==> src/rtl/sseg_pkg.sv <==
// Shared types and constants for the seven-segment BCD feeder and its refresh scanner.
package sseg_pkg;

  typedef logic [3:0] nibble_t;

  typedef enum logic [1:0] {
    IDLE,
    SHIFT,
    LOAD
  } state_t;

  localparam nibble_t ADD3_THRESH = 4'd5;

  // Double-dabble correction: a digit of 5..9 gets +3 so the next shift carries into the next digit.
  function automatic nibble_t add3(input nibble_t n);
    return (n >= ADD3_THRESH) ? n + 4'd3 : n;
  endfunction

endpackage

==> src/rtl/sseg_refresh_scanner.sv <==
// Refresh counter and digit index for the multiplexed display, producing a one-hot digit_sel.
// Macro LEADING_ZERO_BLANK_EN darkens leading-zero digit slots (digit 0 always lit).
module sseg_refresh_scanner
  import sseg_pkg::*;
#(
  parameter int DIGITS      = 3,
  parameter int REFRESH_DIV = 50000,
  parameter int IDX_W       = (DIGITS > 1) ? $clog2(DIGITS) : 1
) (
  input  logic                    clk,
  input  logic                    reset,
  input  nibble_t [DIGITS-1:0]    digits,
  output logic    [IDX_W-1:0]     idx,
  output logic    [DIGITS-1:0]    digit_sel
);

  localparam int CNT_W = (REFRESH_DIV > 1) ? $clog2(REFRESH_DIV) : 1;

`ifdef LEADING_ZERO_BLANK_EN
  localparam bit BLANK_EN = 1'b1;
`else
  localparam bit BLANK_EN = 1'b0;
`endif

  logic [CNT_W-1:0]  cnt;
  logic [DIGITS-1:0] upper_zero;

  // NOTE: sequential state uses non-blocking assignments so every register samples pre-edge values.
  always_ff @(posedge clk or posedge reset) begin
    if (reset) begin
      cnt <= '0;
      idx <= '0;
    end else if (cnt == CNT_W'(REFRESH_DIV - 1)) begin
      cnt <= '0;
      idx <= (idx == IDX_W'(DIGITS - 1)) ? '0 : idx + 1'b1;
    end else begin
      cnt <= cnt + 1'b1;
    end
  end

  // upper_zero[i]: digits i..DIGITS-1 are all zero.
  // NOTE: every always_comb output gets a default first so no latch can be inferred.
  always_comb begin
    logic z;
    upper_zero = '0;
    z          = 1'b1;
    for (int i = DIGITS - 1; i >= 0; i--) begin
      z             = z && (digits[i] == 4'd0);
      upper_zero[i] = z;
    end
  end

  always_comb begin
    digit_sel      = '0;
    digit_sel[idx] = 1'b1;
    if (BLANK_EN && (idx != '0) && upper_zero[idx]) digit_sel = '0;
  end

endmodule

==> src/rtl/sseg_bin2bcd_scan.sv <==
// Binary-to-BCD converter (iterative double-dabble) with display latch and scanned digit output.
// Macro LEADING_ZERO_BLANK_EN (in sseg_refresh_scanner) blanks leading-zero digits.
module sseg_bin2bcd_scan
  import sseg_pkg::*;
#(
  parameter int BIN_W       = 8,
  parameter int DIGITS      = 3,
  parameter int REFRESH_DIV = 50000
) (
  input  logic              clk,
  input  logic              reset,
  input  logic [BIN_W-1:0]  bin_in,
  input  logic              bin_valid,
  output logic              bin_ready,
  output logic              busy,
  output logic [3:0]        bcd_out,
  output logic [DIGITS-1:0] digit_sel
);

  localparam int IDX_W = (DIGITS > 1) ? $clog2(DIGITS) : 1;
  localparam int SC_W  = $clog2(BIN_W + 1);

  if ((10 ** DIGITS) - 1 < (2 ** BIN_W) - 1) begin : g_range_check
    $error("sseg_bin2bcd_scan: DIGITS too small to hold 2**BIN_W-1");
  end

  state_t                   state;
  logic    [BIN_W-1:0]      shreg;
  logic    [SC_W-1:0]       scnt;
  nibble_t [DIGITS-1:0]     acc;
  nibble_t [DIGITS-1:0]     acc_adj;
  nibble_t [DIGITS-1:0]     disp;
  logic    [IDX_W-1:0]      idx;

  always_comb begin
    acc_adj = acc;
    for (int i = 0; i < DIGITS; i++) acc_adj[i] = add3(acc[i]);
  end

  // NOTE: the display latch is reset along with the FSM because it feeds the scan output directly.
  always_ff @(posedge clk or posedge reset) begin
    if (reset) begin
      state     <= IDLE;
      bin_ready <= 1'b0;
      busy      <= 1'b0;
      shreg     <= '0;
      scnt      <= '0;
      acc       <= '0;
      disp      <= '0;
    end else begin
      case (state)
        IDLE: begin
          if (bin_valid && bin_ready) begin
            shreg     <= bin_in;
            acc       <= '0;
            scnt      <= SC_W'(BIN_W);
            state     <= SHIFT;
            bin_ready <= 1'b0;
            busy      <= 1'b1;
          end else begin
            bin_ready <= 1'b1;
          end
        end
        SHIFT: begin
          {acc, shreg} <= {acc_adj, shreg} << 1;
          scnt         <= scnt - 1'b1;
          if (scnt == SC_W'(1)) state <= LOAD;
        end
        LOAD: begin
          disp      <= acc;
          state     <= IDLE;
          busy      <= 1'b0;
          bin_ready <= 1'b1;
        end
        default: state <= IDLE;
      endcase
    end
  end

  sseg_refresh_scanner #(
    .DIGITS      (DIGITS),
    .REFRESH_DIV (REFRESH_DIV),
    .IDX_W       (IDX_W)
  ) u_scanner (
    .clk       (clk),
    .reset     (reset),
    .digits    (disp),
    .idx       (idx),
    .digit_sel (digit_sel)
  );

  assign bcd_out = disp[idx];

endmodule

==> config.mk <==
export PLATFORM = asap7
export DESIGN_NAME = sseg_bin2bcd_scan
export DESIGN_NICKNAME = d
export VERILOG_FILES = /design/src/rtl/sseg_pkg.sv /design/src/rtl/sseg_refresh_scanner.sv /design/src/rtl/sseg_bin2bcd_scan.sv
export SDC_FILE = /design/constraint.sdc
export NUM_CORES = 1
export LEC_CHECK = 0
export ABC_AREA = 1
export BUFFER_PORTS_ARGS = -buffer_cell BUFx2_ASAP7_75t_R
export CORE_MARGIN = 2.5
export CORE_UTILIZATION = 45
export CORNER = BC
export CTS_CLUSTER_DIAMETER = 10
export DETAILED_ROUTE_END_ITERATION = 6
export PLACE_DENSITY = 0.64
export SYNTH_ARGS = -nofsm -noshare
export SYNTH_HDL_FRONTEND = slang
export SYNTH_SLANG_ARGS = --single-unit
==> constraint.sdc <==
# times in ps, capacitances in fF
create_clock -name clk -period 170 [get_ports clk]
set_clock_uncertainty 10 [all_clocks]
set_input_delay 34 -clock clk [delete_from_list [all_inputs] [get_ports clk]]
set_output_delay 34 -clock clk [all_outputs]
set_load 2 [all_outputs]
==> metrics, run 1 <==
width of the die=15.4 um; first-pass GRT wire length=1.31 mm; Skew-Pair Late Insertion Delay=44 ps; GRT overflow=0; YS warnings=1; synthesized cell area=48.5 sq um; Antenna Violating Nets Remaining=0; Fin. Hold Viols=0; CTS tree=built; #FFs+latches synth=58; M3 routed WL=423 um; Placer Congestion=0.526; Slew headroom=0.720; setup violators final=7; total of max-cap violations=0; share of cells above drive strength 1=0.314; share of power burned in registers=0.315; Crit. End Element=output port; layout net count=493; RSZ-0062 raised after global routing=yes; Worst-path clk slew=21 ps; vias in the first global route=2,866; syn avg cell area=0.142 sq um; Final Critical Period=217 ps; CTS root buf=BUFx2; Worst VDD drop=10.4 mV; CTS buffer count=9; starting density of the core=0.471; Top Ports=20; final cell count without fillers=561; Die Y=15.4 um; pin count of the biggest net entering global routing=59; H-tree Lvls=3; gr usage total=0.0431; crit start category=register; switching part of the total power=0.383; drt via density=5.61; Iteration-0 DRC Markers=107; # rows=37; per-cell routed wire length=1.43 um; detailed placer's ending HPWL=609 um; post-route setup slack=-47.2 ps; flop-to-flop setup slack=3 ps; Internal=1430 uW; dpl cells=524; # DRC=0; Synth async-reset ratio=1.00; status=finished, violations left; Final Cycle Share=1.28; critical path arrival=173 ps; CP Max Fanout=5; CP required=126 ps; post-place setup slack=0.0187 ps; Max Freq=4600 MHz; power per cell area=37,500 nW/um^2; leakage dissipation=0.0332 uW; clock sink count=58; M4 wire length=42 um; Clock Power Share=0.184; Post-Syn Instances=342; DRT Pass-1 Iters=4; port bufs=19; Net Sw Power=884 uW; M2 Routed Length=296 um; final wirelength=801 um; Logic pwr share=0.501; Via Count=3,150; CP Class=register to output port; Top Metal Used=M5; Antenna diodes=0; count of final max-slew check failures=0; Die ar.=237 sq um; hold crit path type=input port to async pin; failing checks=setup timing; top_reg_cell synth=DFFASRHQNx1; unique cell type count in the Yosys netlist=30; Clock Path Buffers=2; Seq/Total Area, Yosys=0.453; core area=103 sq um; Syn-to-layout area delta=27.0%; Tightest Pin Transition=89.5 ps
[metrics by stage]
step                hold WS, ps  setup TNS, ps   util  instance area (sq um)  power (uW)
floorplan                  23.5          -33.3      -                   51.1        1710
global placement           28.8              0  0.562                   57.9        1880
detailed placement         29.0              0  0.562                   57.9        1890
CTS                      0.0165           -285  0.587                   60.4        2320
global route               8.68           -339  0.598                   61.6        2400
finish                     8.13           -270  0.598                   61.6        2310
[synthesized netlist by cell type, types with 2 or more instances]
cell          n  area, sq um
AND2x2       10        0.875
AND3x1       12         1.05
AO21x1       30         2.62
AO22x1        3        0.394
AOI21x1      17         1.98
BUFx2        10        0.729
BUFx3         2        0.175
BUFx6f        2        0.292
DFFASRHQNx1  58         22.0
INVx1        46         2.01
NAND2x1      31         2.71
NAND2x2       2        0.292
NAND3x1       6        0.962
NOR2x1       53         4.64
NOR2x2        2        0.292
NOR3x1        5        0.802
OA21x2        6        0.612
OAI21x1      12         1.40
OAI22x1       7         1.02
OR2x2         3        0.262
XNOR2x2       4        0.642
XOR2x2       13         2.08
[critical path, stage by stage, from the launching register on]
cell	delay, ps
DFFASRHQNx1	55
AND2x2	24
AO22x1	19
AO21x1	16
BUFx3	14
[repair_timing]
item                                    in CTS  in global routing
resized for setup                            6                  5
hold buffers                                 3                  7
gates cloned                                 0                  0
setup buffers                                5                  6
hold endpoints to repair                     2                 11
endpoints found under the setup margin      11                 20
pin swaps                                    5                  7
[area by class of cell]
type / count / area, sq um
tap: 74 / 2.16
inverter: 49 / 2.27
fill: 573 / 41.4
sequential: 58 / 22.0
multi-input combinational: 220 / 23.3
timing repair buffer: 86 / 7.57
clock buffer: 16 / 1.79
tie: 58 / 2.54
[cells in the final DEF (no fill, tap or decap), drive strengths merged]
| master | Yosys | layout |
|---|---|---|
| NOR2 | 55 | 55 |
| AO221 | 1 | 1 |
| OR2 | 3 | 3 |
| NAND3 | 6 | 6 |
| AOI21 | 17 | 17 |
| NOR3 | 5 | 5 |
| AND2 | 10 | 10 |
| OA21 | 6 | 6 |
| AND3 | 13 | 13 |
| OAI22 | 7 | 7 |
| NAND2 | 33 | 33 |
| AO22 | 3 | 3 |
| OR4 | 1 | 1 |
| OAI21 | 12 | 12 |
| TIEHI | 1 | 58 |
| INV | 49 | 49 |
| DFFASRHQN | 58 | 58 |
| OR3 | 1 | 1 |
| AO21 | 30 | 30 |
| XOR2 | 13 | 13 |
| XNOR2 | 4 | 4 |
| BUF | 14 | 102 |
[logic make-up after synthesis]
family,share of synthesized area
and+or+nand+nor,0.251
DFF,0.453
xor gates and xnor gates,0.0562
buffers and inverters,0.0706
AOI/OAI and AO/OA,0.169
other,0.000901
[path summary, 6_finish.rpt]
path / from / endpoint / depth (start not counted)
max: u_scanner.idx[0]$_DFFE_PP0P_ / bcd_out[2] / 4
min in group clk: bin_in[0] / shreg[0]$_DFFE_PP0P_ / 5
min: reset / shreg[0]$_DFFE_PP0P_ / 4
min reg2reg: shreg[7]$_DFFE_PP0P_ / acc[0]$_DFFE_PP0P_ / 1
max in group asynchronous: reset / acc[5]$_DFFE_PP0P_ / 4
max reg2reg: u_scanner.cnt[2]$_DFF_PP0_ / u_scanner.cnt[10]$_DFF_PP0_ / 5
[power groups by stage]
| stage | Clock (uW) | Sequential [uW] | Combinational, uW |
|---|---|---|---|
| 6_report | 424 | 728 | 1160 |
| 5_1_grt | 447 | 735 | 1220 |
| 4_1_cts | 429 | 728 | 1160 |
| 3_5_place_dp | 0 | 741 | 1150 |
| 3_3_place_gp | 0 | 739 | 1140 |
| 2_1_floorplan | 0 | 746 | 964 |
[sequential cells by signal, summed over array words and instances, names as in the netlist]
| name | count |
|---|---|
| u_scanner.cnt | 16 |
| acc | 12 |
| disp | 12 |
| shreg | 8 |
| scnt | 4 |
| state | 2 |
| u_scanner.idx | 2 |
| bin_ready | 1 |
| busy | 1 |
[routing by layer]
layer  GRT usage  vias up
M1             -     1302
M2        0.0891     1713
M3        0.0880      104
M4        0.0123       31
M5        0.0207        0
M6             0        0
M7             0        -
(Power assumes the default switching activity.)
==> run 2, diff against run 1 <==
Settings changed: CTS_BUF_LIST set to BUFx16f_ASAP7_75t_R, SLEW_MARGIN set to 20.
==> run 2 against run 1 <==
Net effect: flip-flop and latch count unchanged; clock power increased by 73%; critical endpoint is now bcd_out[1]; first-iteration DRC count decreased by 13%; count of clock-buffer cells in the layout decreased by 7; highest routed layer unchanged; the run still ends with setup timing unresolved; utilization increased by 1.2 points.
==> metrics, run 2 (same netlist as run 1, synthesis figures left out) <==
dpl cells=524; core area=103 sq um; Final Cycle Share=1.22; Antenna diodes=0; clock sink count=58; CP Max Fanout=5; top flop regs=u_scanner.cnt: 16 flops, acc: 12 flops, disp: 12 flops; final cell count without fillers=553; first-pass GRT wire length=1.32 mm; crit start category=register; critical path arrival=163 ps; most frequent cells in the layout=58 x DFFASRHQNx1, 58 x TIEHIx1, 53 x BUFx3; pin count of the biggest net entering global routing=59; DRT Pass-1 Iters=2; Max Freq=4840 MHz; Placer Congestion=0.526; CTS buffer count=9; share of cells above drive strength 1=0.296; CP max-delay cell=DFFASRHQNx1; total of max-cap violations=0; hold crit path type=input port to async pin; leakage dissipation=0.0351 uW; GRT overflow=0; post-place setup slack=0.0187 ps; Worst Setup EP=bcd_out[1]; Crit. End Element=output port; failing checks=setup timing; vias in the first global route=2,876; worst reg2reg endpoint=u_scanner.cnt[10]$_DFF_PP0_; flop-to-flop setup slack=0.3 ps; count of final max-slew check failures=0; Antenna Violating Nets Remaining=0; CTS tree=built; H-tree Lvls=3; Clock Path Buffers=2; width of the die=15.4 um; CTS root buf=BUFx16f; setup violators final=7; gr usage total=0.0436; R2R depth=5; CP Class=register to output port; Iteration-0 DRC Markers=93; Die Y=15.4 um; starting density of the core=0.471; critical path's largest stage delay=53 ps; Slew headroom=0.729; # DRC=0; Power, Total=2630 uW; layout net count=485; Top Ports=20; Syn-to-layout area delta=29.5%; R2R Path Start=u_scanner.cnt[1]$_DFF_PP0_; Final Critical Period=207 ps; Die ar.=237 sq um; post-route setup slack=-36.6 ps; per-cell routed wire length=1.48 um; RSZ-0062 raised after global routing=yes; Final Core Density=0.610; Tightest Pin Transition=86.7 ps; Largest register FFs=16; Worst Setup SP=u_scanner.idx[0]$_DFFE_PP0P_; Worst-path clk slew=8 ps; Worst VDD drop=10.7 mV; detailed placer's ending HPWL=609 um; status=finished, violations left; # rows=37; port bufs=19; critical path depth=4; final wirelength=816 um; crit-path cells=NOR2x1 -> BUFx3 -> AO221x1 -> BUFx3; Fin. Hold Viols=0; crit-path leading delay family=flip-flops; Crit path top cell by count=BUFx3; drt via density=5.64; CP bufs+invs=2; Via Count=3,118; Largest Register=u_scanner.cnt; Fillers=581; CP required=126 ps; Skew-Pair Late Insertion Delay=36 ps; power per cell area=41,800 nW/um^2
## run 2: changes by cell type in the layout (fill, tap and decap cells not counted), sizes merged
cell | before | now
BUF | 102 | 87
INV | 49 | 56
## run 2: layer usage
layer  global-route usage  wire length, um  share of wire
M2                 0.0886              297           0.36
M3                 0.0905              440           0.54
M4                 0.0155               48          0.059
M5                 0.0173               30          0.037
M6                      0                0              0
M7                      0                0              0
## run 2: area by class of cell
class / count / area (sq um) / share of cell area
Multi-Input combinational cell: 220 / 23.4 / 0.372
Clock inverter: 7 / 0.379 / 0.00603
Clock buffer: 9 / 2.89 / 0.0459
Tie cell: 58 / 2.54 / 0.0404
Sequential cell: 58 / 22.0 / 0.350
Timing Repair Buffer: 78 / 7.26 / 0.116
Tap cell: 74 / 2.16 / 0.0343
Inverter: 49 / 2.27 / 0.0362
## run 2: worst min path at each step
stage | startpoint | to | slack [ps] | cells after the start
after detailed placement | shreg[7]$_DFFE_PP0P_ | acc[0]$_DFFE_PP0P_ | 29 | 1
after global placement | shreg[7]$_DFFE_PP0P_ | acc[0]$_DFFE_PP0P_ | 29 | 1
after floorplan | bin_in[0] | shreg[0]$_DFFE_PP0P_ | 23 | 2
after global routing | bin_in[0] | shreg[0]$_DFFE_PP0P_ | 10 | 4
final | reset | shreg[0]$_DFFE_PP0P_ | 10 | 3
after CTS | bin_in[0] | shreg[0]$_DFFE_PP0P_ | 9 | 4
## run 2: stage by stage
step	setup TNS [ps]	hold slack, ps	area, sq um
4_1_cts	-189	9.06	61.9
3_5_place_dp	0	29.0	57.9
6_report	-190	9.56	62.9
5_1_grt	-240	9.78	62.9
2_1_floorplan	-33.3	23.5	51.1
3_3_place_gp	0	28.8	57.9
## run 2: where the power goes
group          internal [uW]  switching (uW)
Combinational            549             613
Clock                    490             243
Sequential               646            89.3
Total                   1680             946
## run 2: worst register-to-register path: stages (launching register included)
cell and delay, ps:
DFFASRHQNx1 48, NOR2x2 15, NAND2x2 22, BUFx3 23, NOR3x1 13, XNOR2x2 24
## run 2: what timing repair did
action,CTS,global route
resized for setup,11,7
gates cloned,0,0
endpoints found under the hold margin,1,0
pin swaps,7,8
setup buffers,5,7
endpoints found under the setup margin,9,21
hold buffers,1,0
